$ cat config.mk
export PLATFORM = ihp-sg13g2
export DESIGN_NAME = flit_packetizer
export DESIGN_NICKNAME = d
export VERILOG_FILES = /design/src/rtl/flit_packetizer_pkg.sv /design/src/rtl/flit_len_counter.sv /design/src/rtl/flit_packetizer.sv
export SDC_FILE = /design/constraint.sdc
export NUM_CORES = 1
export LEC_CHECK = 0
export ABC_CLOCK_PERIOD_IN_PS = 1900
export BUFFER_PORTS_ARGS = -buffer_cell sg13g2_buf_2
export CAP_MARGIN = 20
export CORE_MARGIN = 18
export CORE_UTILIZATION = 50
export CTS_CLUSTER_DIAMETER = 80
export DETAILED_ROUTE_END_ITERATION = 8
export GPL_TIMING_DRIVEN = 0
export HOLD_SLACK_MARGIN = 0.1
export PLACE_DENSITY = 0.84
export SLEW_MARGIN = 40
export SYNTH_ARGS = -nofsm -noshare
export SYNTH_HDL_FRONTEND = slang
export SYNTH_SLANG_ARGS = --single-unit
$ cat constraint.sdc
create_clock -name clk -period 1.9 [get_ports clk]
set_input_delay 0.285 -clock clk [delete_from_list [all_inputs] [get_ports clk]]
set_output_delay 0.285 -clock clk [all_outputs]
set_load 0.1 [all_outputs]
$ cat src/rtl/flit_packetizer_pkg.sv
// Shared types for the flit packetizer: flit label enum, head/body data
// union, flit structs with and without a VC field, and default field widths.
package struct_param;

  localparam int X_DES_DEF     = 4;
  localparam int Y_DES_DEF     = 4;
  localparam int PAYLOAD_W_DEF = 32;
  localparam int HEAD_PL_W_DEF = PAYLOAD_W_DEF - X_DES_DEF - Y_DES_DEF;

  typedef enum logic [1:0] {
    HEAD     = 2'd0,
    BODY     = 2'd1,
    TAIL     = 2'd2,
    HEADTAIL = 2'd3
  } flit_label_e;

  typedef struct packed {
    logic [X_DES_DEF-1:0]     x;
    logic [Y_DES_DEF-1:0]     y;
    logic [HEAD_PL_W_DEF-1:0] head_pl;
  } head_data_t;

  typedef union packed {
    head_data_t                head;
    logic [PAYLOAD_W_DEF-1:0]  body;
  } flit_data_u;

  typedef struct packed {
    flit_label_e label;
    flit_data_u  data;
  } flit_novc_t;

  typedef struct packed {
    flit_label_e label;
    logic [0:0]  vc;
    flit_data_u  data;
  } flit_vc_t;

  // Label of the flit currently on the output: head phase distinguishes a
  // single-flit packet, body phase marks the last payload flit as TAIL.
  function automatic flit_label_e label_decode(input logic head_phase,
                                               input logic is_zero,
                                               input logic is_last);
    flit_label_e lbl;
    if (head_phase) begin
      lbl = is_zero ? HEADTAIL : HEAD;
    end else begin
      lbl = is_last ? TAIL : BODY;
    end
    return lbl;
  endfunction

endpackage

$ cat src/rtl/flit_len_counter.sv
// Remaining-flit counter for the packetizer. Loads a saturated length on
// request acceptance, counts down once per body transfer without wrapping,
// and decodes the output flit label.
module flit_len_counter
  import struct_param::*;
#(
  parameter  int MAX_BODY = 15,
  localparam int LEN_W    = $clog2(MAX_BODY + 1)
) (
  input  logic             clk,
  input  logic             rst_n,
  input  logic             load,
  input  logic [LEN_W-1:0] load_len,
  input  logic             dec,
  input  logic             head_phase,
  output logic             is_last,
  output logic             is_zero,
  output flit_label_e      label
);

  logic [LEN_W-1:0] cnt_r;
  logic [LEN_W-1:0] max_len_s;
  logic [LEN_W-1:0] load_sat_s;

  // Clamp the requested length to the largest packet the counter supports.
  always_comb begin
    max_len_s = LEN_W'(MAX_BODY);
    if (load_len > max_len_s) begin
      load_sat_s = max_len_s;
    end else begin
      load_sat_s = load_len;
    end
  end

  // Load on acceptance, count down per body transfer, hold at zero.
  always_ff @(posedge clk or negedge rst_n) begin
    if (!rst_n) begin
      cnt_r <= {LEN_W{1'b0}};
    end else if (load) begin
      cnt_r <= load_sat_s;
    end else if (dec && (cnt_r != {LEN_W{1'b0}})) begin
      cnt_r <= cnt_r - {{(LEN_W-1){1'b0}}, 1'b1};
    end else begin
      cnt_r <= cnt_r;
    end
  end

  // Status flags and label decode from the current count.
  always_comb begin
    is_zero = (cnt_r == {LEN_W{1'b0}});
    is_last = (cnt_r == {{(LEN_W-1){1'b0}}, 1'b1});
    label   = label_decode(head_phase, is_zero, is_last);
  end

endmodule

$ cat src/rtl/flit_packetizer.sv
// Flit packetizer: accepts a routing request, emits a HEAD flit carrying
// {x, y, head_pl}, then passes req_len payload words through as BODY flits
// with the last one labelled TAIL. Zero-length requests yield one HEADTAIL.
// Optional macro FLIT_VC_EN: drive flit_vc from the latched req_vc;
// otherwise flit_vc is tied to zero.
module flit_packetizer
  import struct_param::*;
#(
  parameter  int X_DES     = 4,
  parameter  int Y_DES     = 4,
  parameter  int PAYLOAD_W = 32,
  parameter  int MAX_BODY  = 15,
  parameter  int NUM_VC    = 2,
  localparam int LEN_W     = $clog2(MAX_BODY + 1),
  localparam int VC_W      = (NUM_VC > 1) ? $clog2(NUM_VC) : 1,
  localparam int HPL_W     = PAYLOAD_W - X_DES - Y_DES
) (
  input  logic                 clk,
  input  logic                 rst_n,
  input  logic                 req_valid,
  output logic                 req_ready,
  input  logic [X_DES-1:0]     req_x,
  input  logic [Y_DES-1:0]     req_y,
  input  logic [HPL_W-1:0]     req_head_pl,
  input  logic [LEN_W-1:0]     req_len,
  input  logic [VC_W-1:0]      req_vc,
  input  logic                 pl_valid,
  output logic                 pl_ready,
  input  logic [PAYLOAD_W-1:0] pl_data,
  output logic                 flit_valid,
  input  logic                 flit_ready,
  output flit_label_e          flit_label,
  output logic [PAYLOAD_W-1:0] flit_data,
  output logic [VC_W-1:0]      flit_vc
);

  localparam logic [1:0] S_IDLE = 2'd0;
  localparam logic [1:0] S_HEAD = 2'd1;
  localparam logic [1:0] S_BODY = 2'd2;

  logic [1:0]       state_r;
  logic [1:0]       state_nxt_s;
  logic [X_DES-1:0] x_r;
  logic [Y_DES-1:0] y_r;
  logic [HPL_W-1:0] hpl_r;
  logic [VC_W-1:0]  vc_out_s;
  logic             accept_s;
  logic             body_xfer_s;
  logic             is_last_s;
  logic             is_zero_s;
  flit_label_e      cnt_label_s;

`ifdef FLIT_VC_EN
  logic [VC_W-1:0]  vc_r;
`else
  logic             unused_vc_s;
`endif

  assign accept_s    = req_valid && (state_r == S_IDLE);
  assign body_xfer_s = (state_r == S_BODY) && pl_valid && flit_ready;

  flit_len_counter #(
    .MAX_BODY (MAX_BODY)
  ) u_len_counter (
    .clk        (clk),
    .rst_n      (rst_n),
    .load       (accept_s),
    .load_len   (req_len),
    .dec        (body_xfer_s),
    .head_phase (state_r != S_BODY),
    .is_last    (is_last_s),
    .is_zero    (is_zero_s),
    .label      (cnt_label_s)
  );

  // Capture the request fields when the request is accepted.
  always_ff @(posedge clk or negedge rst_n) begin
    if (!rst_n) begin
      x_r   <= {X_DES{1'b0}};
      y_r   <= {Y_DES{1'b0}};
      hpl_r <= {HPL_W{1'b0}};
    end else if (accept_s) begin
      x_r   <= req_x;
      y_r   <= req_y;
      hpl_r <= req_head_pl;
    end else begin
      x_r   <= x_r;
      y_r   <= y_r;
      hpl_r <= hpl_r;
    end
  end

`ifdef FLIT_VC_EN
  // Capture the virtual channel alongside the other request fields.
  always_ff @(posedge clk or negedge rst_n) begin
    if (!rst_n) begin
      vc_r <= {VC_W{1'b0}};
    end else if (accept_s) begin
      vc_r <= req_vc;
    end else begin
      vc_r <= vc_r;
    end
  end

  assign vc_out_s = vc_r;
`else
  assign unused_vc_s = ^req_vc;
  assign vc_out_s    = {VC_W{1'b0}};
`endif

  // Packet sequencing: IDLE -> HEAD -> (BODY ->) IDLE.
  always_comb begin
    state_nxt_s = state_r;
    case (state_r)
      S_IDLE: begin
        if (req_valid) begin
          state_nxt_s = S_HEAD;
        end else begin
          state_nxt_s = S_IDLE;
        end
      end
      S_HEAD: begin
        if (flit_ready) begin
          state_nxt_s = is_zero_s ? S_IDLE : S_BODY;
        end else begin
          state_nxt_s = S_HEAD;
        end
      end
      S_BODY: begin
        if (body_xfer_s && is_last_s) begin
          state_nxt_s = S_IDLE;
        end else begin
          state_nxt_s = S_BODY;
        end
      end
      default: state_nxt_s = S_IDLE;
    endcase
  end

  // State register.
  always_ff @(posedge clk or negedge rst_n) begin
    if (!rst_n) begin
      state_r <= S_IDLE;
    end else begin
      state_r <= state_nxt_s;
    end
  end

  // Output decode; the body phase is a zero-latency pass-through of the
  // payload stream, so backpressure flows straight back to the source.
  always_comb begin
    req_ready  = 1'b0;
    pl_ready   = 1'b0;
    flit_valid = 1'b0;
    flit_label = HEAD;
    flit_data  = {PAYLOAD_W{1'b0}};
    flit_vc    = {VC_W{1'b0}};
    case (state_r)
      S_IDLE: begin
        req_ready = 1'b1;
      end
      S_HEAD: begin
        flit_valid = 1'b1;
        flit_label = cnt_label_s;
        flit_data  = {x_r, y_r, hpl_r};
        flit_vc    = vc_out_s;
      end
      S_BODY: begin
        flit_valid = pl_valid;
        pl_ready   = flit_ready;
        flit_label = cnt_label_s;
        flit_data  = pl_data;
        flit_vc    = vc_out_s;
      end
      default: begin
        req_ready = 1'b0;
      end
    endcase
  end

endmodule
==> impl_metrics.ini, run 1 <==
[hold_path]
hold_path_class = input pin to flip-flop
hp-start = req_len[3]
hold_depth = 3
hold_end = u_len_counter.cnt_r[3]$_DFFE_PN0P_

[routing]
wl_metal3_mm = 3.81
wirelength_mm = 8.84
highest_layer = Metal4
drt-metal2-wl_mm = 4.75
wl_per_cell_um = 26.6
num_vias = 1782
drt_pass1_iterations = 4
ant_nets = 0
route.metal4.wl_um = 276
drcViolationCount = 0
detail_route.iter0.violations = 81
viasPerCell = 5.37

[setup_path]
crit_chain = nor2b_1 > buf_2 > buf_1 > buf_2 > buf_1 > a22oi_1 > inv_1 > buf_2
cp-end-kind = output port
r2r-start = state_r[1]$_DFF_PN0_
path_max_fanout = 8
r2r_cells = 7
cp_slowest_cell = dfrbpq_1
crit_top_cell = buf_2
critPathLaunchType = flip-flop
cp.depth = 8
crit_family = buffers and inverters
path_class = flip-flop to output port
regToRegSetupSlack_ps = 340
r2r_end = x_r[1]$_DFFE_PN0P_
crit_arrival_ps = 1480
required_ps = 1620
slowest_delay_ps = 240
cp_num_buf_inv = 6

[global_route]
grt_pass1_wl_mm = 13.1
antenna_found_initial = 0
grt_start_max_net_pins = 9
grt_use_total_pct = 8.20
grt_pass1_vias = 1967
grt_overflow = 0

[floorplanning]
dieArea_um2 = 14900
rows = 22
start_util_pct = 52.0
die_h_um = 122
io_pins = 112
core_area_um2 = 7110
tap_cells = 0
die_x_um = 122

[placement]
hpwl_mm = 7.25
place_inst = 321
place_congestion = 0.570
io_buffers = 109

[yosys]
postSynthCellCount = 193
yosys.cell_types.count = 27
syn_area_per_cell_um2 = 19.2
synth_seq_area_share_pct = 50.4
syn-num-nets = 267
ys_seq_elements = 38
synth_warnings = 1
synth_area_um2 = 3700
synth_flop_cell = dfrbpq_1

[sta]
fanout_violations = 0
setup_viol_count_final = 0
hold_viol = 0
tightest_slew_ps = 383
rsz0062_at_grt = no
min_period_ps = 1760
finalSetupTns_ps = 0
fin_crit_sh_pct = 92.8
slew_viol_final = 0
fmax_ghz = 0.567
fin_skew_ps = 3.94
slew_headroom_pct = 84.7

[clocking]
numCtsBuffers = 9
cts_buffer_depth = 2
cts_tree = built
cts_max_level = 3
cts.clk_slew.worst_paths_ps = 40
postCtsSetupBuffers = 0
cts_hold_buf = 0
clockRootBuffer = buf_4
clock_sinks = 38
cts-resized-gates = 5
insertion_delay_ps = 220

[cells_and_area]
final_common_cell = buf_2
nFillCells = 337
area_growth_pct = 37.0
diodes = 0
mostFrequentLayoutCells = buf_2 (102), dfrbpq_1 (38), inv_1 (36), a22oi_1 (34), mux2_1 (28)
multi_input_area_um2 = 1350
final_cells = 332
layout.area.seq_um2 = 1860
fin_nets = 406
layout-drive-gt1-share_pct = 43.1

[pwr]
p_leak_nw = 167
comb_power_share_pct = 56.5
power.share.clock_pct = 7.2
p_sw_share_pct = 44.5
seqPwrFrac_pct = 36.3
switchingPower_mw = 2.18
peakVddDrop_v = 0.0187
intPower_mw = 2.72
power_density_nw_per_um2 = 967

[status]
outcome = finished clean

[run]
maxCapViolCount = 0
## cell type report
type / count / area share [%]
Inverter: 34 / 3.65
Timing Repair Buffer: 128 / 24.2
Buffer: 14 / 5.87
Clock buffer: 9 / 2.58
Clock inverter: 2 / 0.215
Multi-Input combinational cell: 106 / 26.6
Tie cell: 1 / 0.143
Sequential cell: 38 / 36.7
## logic make-up (layout without fill, tap and decap cells)
kind of cell | count (synthesis) | in the layout | share of synthesized area [%]
multiplexers | 33 | 33 | 16.4
buffers and inverters | 48 | 187 | 13.1
flip-flops | 38 | 38 | 50.4
AO/OA/AOI/OAI | 46 | 46 | 13.0
other | 1 | 1 | 0.196
AND/OR/NAND/NOR | 27 | 27 | 6.92
## power by group through the flow
stage	combinational, mW	sequential [mW]	clock, mW
after CTS	2.71	1.78	0.363
after floorplan	2.15	1.74	0
after detailed placement	2.68	1.79	0
after global routing	2.91	1.82	0.393
final	2.77	1.78	0.354
after global placement	2.58	1.78	0
## worst max-delay path by stage
stage               slack, ps                  from       endpoint
finish                    140  state_r[0]$_DFF_PN0_   flit_data[5]
global route                8  state_r[0]$_DFF_PN0_   flit_data[8]
CTS                        50  state_r[1]$_DFF_PN0_  flit_data[29]
detailed placement        200  state_r[1]$_DFF_PN0_  flit_label[0]
global placement          640  state_r[1]$_DFF_PN0_  flit_label[0]
floorplan                 340  state_r[1]$_DFF_PN0_  flit_label[0]
## flip-flops by register name, summed over array words and instances (netlist names)
name	cells
y_r	4
u_len_counter.cnt_r	4
x_r	4
hpl_r	24
state_r	2
## routing by layer
metal | up-vias | GRT usage (%)
Metal5 | - | 0
Metal4 | 0 | 0.354
Metal3 | 40 | 13.0
Metal2 | 770 | 20.4
Metal1 | 972 | -
## Yosys cell counts (2+ instances only)
| library cell | instances | area (µm²) |
|---|---|---|
| nor2_1 | 4 | 29.0 |
| nand2_1 | 5 | 36.3 |
| mux2_2 | 5 | 99.8 |
| nand2b_1 | 3 | 27.2 |
| buf_16 | 4 | 181 |
| buf_1 | 2 | 14.5 |
| mux2_1 | 28 | 508 |
| buf_2 | 6 | 54.4 |
| dfrbpq_1 | 38 | 1860 |
| and2_1 | 2 | 18.1 |
| a22oi_1 | 34 | 369 |
| o21ai_1 | 5 | 45.4 |
| a21oi_1 | 6 | 54.4 |
| nor2b_1 | 3 | 27.2 |
| buf_8 | 2 | 47.2 |
| nor4_1 | 2 | 21.8 |
| inv_1 | 34 | 185 |
## worst register-to-register path, delay by kind of cell, from the launching register on
family	cells	stage delay (ps)
DFF	1	220
and+or+nand+nor	2	230
buffers and inverters	4	770
muxes	1	220
## per-stage QoR
stage               instance area (µm²)  hold slack, ps  total power [mW]  setup WS, ps  util, %
floorplan                          3700             285              3.88           335        -
global placement                   4690             301              4.36           636     66.0
detailed placement                 4820             311              4.47           196     67.9
CTS                                4990             211              4.85          51.7     70.2
global route                       5070             210              5.11          8.01     71.3
finish                             5070             222              4.90           137     71.3
(Power assumes the default switching activity.)
==> run 2: changes to the inputs <==
- CORE_UTILIZATION: 50 -> 40
- PLACE_DENSITY: 0.84 -> 0.69
==> impl_metrics.ini, run 2 (synthesis results as in run 1) <==
[status]
outcome = finished clean

[cells_and_area]
top_register = hpl_r
final_common_cell = buf_2
design_area_um2 = 5080
area_growth_pct = 37.3
final_cells = 332
fin_nets = 406
utilization_pct = 56.3
layout-drive-gt1-share_pct = 43.4
diodes = 0
largest_reg_flops = 24
mostFrequentLayoutCells = buf_2 (101), dfrbpq_1 (38), inv_1 (36), a22oi_1 (34)

[sta]
tightest_slew_ps = 395
finalWorstSetupSlack_ps = 163
fmax_ghz = 0.576
holdWs_ps = 217
setup_viol_count_final = 0
slew_headroom_pct = 84.2
min_period_ps = 1740
hold_viol = 0
rsz0062_at_grt = no
fin_skew_ps = 2.27
fin_crit_sh_pct = 91.4
finalSetupTns_ps = 0
fanout_violations = 0
slew_viol_final = 0

[routing]
drt-metal2-wl_mm = 5.04
drcViolationCount = 0
ant_nets = 0
wl_metal3_mm = 3.86
detail_route.iter0.violations = 92
wirelength_mm = 9.02
drt_pass1_iterations = 4
num_vias = 1792
wl_per_cell_um = 27.2
route.metal4.wl_um = 117
viasPerCell = 5.40

[hold_path]
hold_end = u_len_counter.cnt_r[3]$_DFFE_PN0P_
hp-start = req_len[3]
hold_depth = 3
hold_path_class = input pin to flip-flop

[global_route]
antenna_found_initial = 0
grt_use_total_pct = 7.13
grt_overflow = 0
grt_pass1_vias = 1974
grt_pass1_wl_mm = 13.3
grt_start_max_net_pins = 9

[clocking]
clock_sinks = 38
cts_max_level = 3
cts_buffer_depth = 2
cts_tree = built
numCtsBuffers = 9
insertion_delay_ps = 230
cts.clk_slew.worst_paths_ps = 40
clockRootBuffer = buf_4
postCtsSetupBuffers = 0

[placement]
place_ws_ps = 219
place_congestion = 0.548
place_inst = 321
hpwl_mm = 7.31
io_buffers = 109
placed_area_um2 = 4820

[run]
maxCapViolCount = 0

[setup_path]
r2r_cells = 7
r2r_end = hpl_r[23]$_DFFE_PN0P_
regToRegSetupSlack_ps = 350
required_ps = 1620
path_max_fanout = 8
crit_arrival_ps = 1450
cp-end-kind = output port
critPathLaunchType = flip-flop
r2r-start = state_r[1]$_DFF_PN0_
path_class = flip-flop to output port

[pwr]
power_density_nw_per_um2 = 967
total_power_mw = 4.91
p_leak_nw = 287
peakVddDrop_v = 0.0122

[floorplanning]
die_x_um = 132
io_pins = 112
dieArea_um2 = 17500
rows = 25
tap_cells = 0
core_area_um2 = 9030
start_util_pct = 41.0
die_h_um = 132
==> run 2: cell count changes in the layout (fill, tap and decap cells not counted) <==
cell / delta
buf_2: -1
buf_4: +2
buf_1: -1
==> run 2: worst max path at each step <==
stage | cells past startpoint | end | startpoint
after CTS | 8 | flit_data[25] | state_r[1]$_DFF_PN0_
after detailed placement | 8 | flit_label[0] | state_r[1]$_DFF_PN0_
after global routing | 8 | flit_data[4] | state_r[0]$_DFF_PN0_
after global placement | 6 | flit_label[0] | state_r[1]$_DFF_PN0_
final | 8 | flit_data[4] | state_r[0]$_DFF_PN0_
after floorplan | 4 | flit_label[0] | state_r[1]$_DFF_PN0_
==> run 2: per-layer routing <==
| layer | vias up | track usage [%] | part of all wire (%) |
|---|---|---|---|
| Metal1 | 970 | - | - |
| Metal2 | 797 | 18.5 | 56 |
| Metal3 | 25 | 11.0 | 43 |
| Metal4 | 0 | 0 | 1.3 |
| Metal5 | - | 0 | 0 |
==> run 2: cell type report <==
class                           count  area [µm²]
Fill cell                         496        3950
Multi-Input combinational cell    106        1350
Buffer                             14         298
Inverter                           34         185
Timing Repair Buffer              128        1240
Clock inverter                      2        10.9
Sequential cell                    38        1860
Clock buffer                        9         131
Tie cell                            1        7.26
==> run 2: power breakdown <==
part,total (mW),switching (mW),internal [mW]
registers,1.78,0.154,1.62
clock network,0.361,0.184,0.177
logic,2.77,1.84,0.933
total,4.91,2.18,2.73
==> run 2: timing repair <==
item | 4_1_cts | 5_1_grt
endpoints found under the setup margin | 16 | 27
hold endpoints to repair | 0 | 0
hold buffers | 0 | 0
gates resized for setup | 2 | 22
==> run 2: critical path: stages, from the launching register on <==
cell and delay (ps):
dfrbpq_1 230, nor2b_1 120, buf_2 80, buf_1 170, buf_2 130, buf_1 170
a22oi_1 90, inv_1 50, buf_4 170
==> run 3: changes to the inputs <==
- ABC_CLOCK_PERIOD_IN_PS: 1900 -> not set
- PLACE_DENSITY: 0.69 -> 0.7
- SYNTH_HIERARCHICAL: not set -> 1
==> impl_metrics.ini, run 3 <==
[status]
outcome = finished clean

[floorplanning]
die_x_um = 130
core_area_um2 = 8530
dieArea_um2 = 17000
die_h_um = 130
start_util_pct = 41.8
io_pins = 112
rows = 24
tap_cells = 0

[placement]
place_inst = 322
hpwl_mm = 7.39
place_ws_ps = 293
io_buffers = 109
place_congestion = 0.551

[clocking]
clock_sinks = 38
cts-resized-gates = 0
cts_hold_buf = 0
cts_buffer_depth = 2
cts.clk_slew.worst_paths_ps = 40
clockRootBuffer = buf_4
cts_max_level = 3
cts_tree = built
postCtsSetupBuffers = 0
insertion_delay_ps = 220
numCtsBuffers = 9

[sta]
slew_viol_final = 0
fin_crit_sh_pct = 92.9
holdWs_ps = 226
hold_viol = 0
slew_headroom_pct = 90.1
finalWorstSetupSlack_ps = 135
min_period_ps = 1760
fmax_ghz = 0.567
setup_viol_count_final = 0
tightest_slew_ps = 248
fin_skew_ps = 3.14
fanout_violations = 0

[yosys]
synth_warnings = 4
yosys.cell_types.count = 27
syn-num-nets = 269
synth_flop_cell = dfrbpq_1
ys_seq_elements = 38
syn_area_per_cell_um2 = 18.3
postSynthCellCount = 195
netlist.area_leader.share_pct = 52.2
synth_area_leader_cell = dfrbpq_1
synth_seq_area_share_pct = 52.2
synth.most_common_cell = inv_1
synth_common_cells = inv_1 (40), dfrbpq_1 (38), a22oi_1 (34)
synth_area_um2 = 3570
netlist_top_cells_area = dfrbpq_1 (52%), mux2_1 (15%), a22oi_1 (10%)

[hold_path]
hold_path_class = input pin to flip-flop

[global_route]
grt_start_max_net_pins = 9
grt_pass1_wl_mm = 13.4
grt_overflow = 0
grt_pass1_vias = 1981
antenna_found_initial = 0
grt_use_total_pct = 7.20

[setup_path]
path_class = flip-flop to output port
critPathLaunchType = flip-flop
required_ps = 1620
crit_arrival_ps = 1480
path_max_fanout = 8
cp-end-kind = output port

[cells_and_area]
final_cells = 333
fin_nets = 407
final_common_cell = buf_2
largest_reg_flops = 24
diodes = 0
layout-drive-gt1-share_pct = 42.0
top_register = hpl_r
mostFrequentLayoutCells = buf_2 (105), inv_1 (42), dfrbpq_1 (38), a22oi_1 (34), mux2_1 (29)
area_growth_pct = 37.3
nFillCells = 469

[pwr]
power_density_nw_per_um2 = 969
p_leak_nw = 261
peakVddDrop_v = 0.00764
total_power_mw = 4.75

[routing]
ant_nets = 0
wl_metal3_mm = 4.02
route.metal4.wl_um = 118
num_vias = 1765
drcViolationCount = 0
detail_route.iter0.violations = 96
drt_pass1_iterations = 6
drt-metal2-wl_mm = 4.79
viasPerCell = 5.30
wirelength_mm = 8.93
wl_per_cell_um = 26.8

[run]
maxCapViolCount = 0
-- run 3: path summary, 6_finish.rpt --
check                                     startpoint                                  to  slack (ps)  cells after the start
worst max register to register  state_r[0]$_DFF_PN0_  u_len_counter/cnt_r[2]$_DFFE_PN0P_         590                      9
min in group asynchronous                      rst_n  u_len_counter/cnt_r[1]$_DFFE_PN0P_         400                      2
worst max-delay path            state_r[0]$_DFF_PN0_                       flit_data[30]         140                      8
worst min register to register  state_r[1]$_DFF_PN0_                state_r[0]$_DFF_PN0_         290                      1
max in group asynchronous                      rst_n                hpl_r[3]$_DFFE_PN0P_         930                      4
worst min-delay path                      req_len[0]  u_len_counter/cnt_r[0]$_DFFE_PN0P_         230                      3
-- run 3: metal layers --
| metal | vias up | global-route usage (%) | part of all wire [%] |
|---|---|---|---|
| Metal4 | 0 | 0 | 1.3 |
| Metal3 | 19 | 11.6 | 45 |
| Metal5 | - | 0 | 0 |
| Metal2 | 781 | 17.9 | 54 |
| Metal1 | 965 | - | - |
-- run 3: logic make-up after synthesis --
group,Yosys count,share of synthesized area [%]
AO/OA/AOI/OAI,44,13.1
XOR/XNOR,1,0.407
buffers and inverters,52,10.6
flip-flops,38,52.2
multiplexers,32,16.4
other,1,0.204
AND/OR/NAND/NOR,27,7.02
-- run 3: metrics by stage --
| stage | util (%) | setup TNS [ps] | cell area [µm²] |
|---|---|---|---|
| floorplan | - | 0 | 3570 |
| global placement | 53.4 | 0 | 4560 |
| detailed placement | 54.9 | 0 | 4690 |
| CTS | 56.6 | 0 | 4830 |
| global route | 57.4 | -7.55 | 4900 |
| finish | 57.4 | 0 | 4900 |
-- run 3: cell type report --
| type | instances | area [µm²] | area share (%) |
|---|---|---|---|
| plain buffers | 12 | 160 | 3.26 |
| clock buffers | 9 | 131 | 2.67 |
| clock inverters | 2 | 10.9 | 0.222 |
| flip-flops and latches | 38 | 1860 | 38.0 |
| tie cells | 1 | 7.26 | 0.148 |
| repair buffers | 127 | 1190 | 24.3 |
| multi-input cells | 104 | 1320 | 27.0 |
| inverters | 40 | 218 | 4.44 |
-- run 3: power by group --
| group | switching, mW | total [mW] | internal, mW |
|---|---|---|---|
| combinational | 1.81 | 2.62 | 0.805 |
| sequential | 0.152 | 1.77 | 1.62 |
| clock | 0.180 | 0.356 | 0.177 |
| total | 2.14 | 4.75 | 2.60 |
-- run 3: worst max-delay path, cell delays in order (launching register included) --
cell and delay (ps):
dfrbpq_1 230, nor2b_1 120, buf_2 90, buf_1 160, buf_2 130, buf_1 180, a22oi_1 110, inv_1 60
buf_4 170
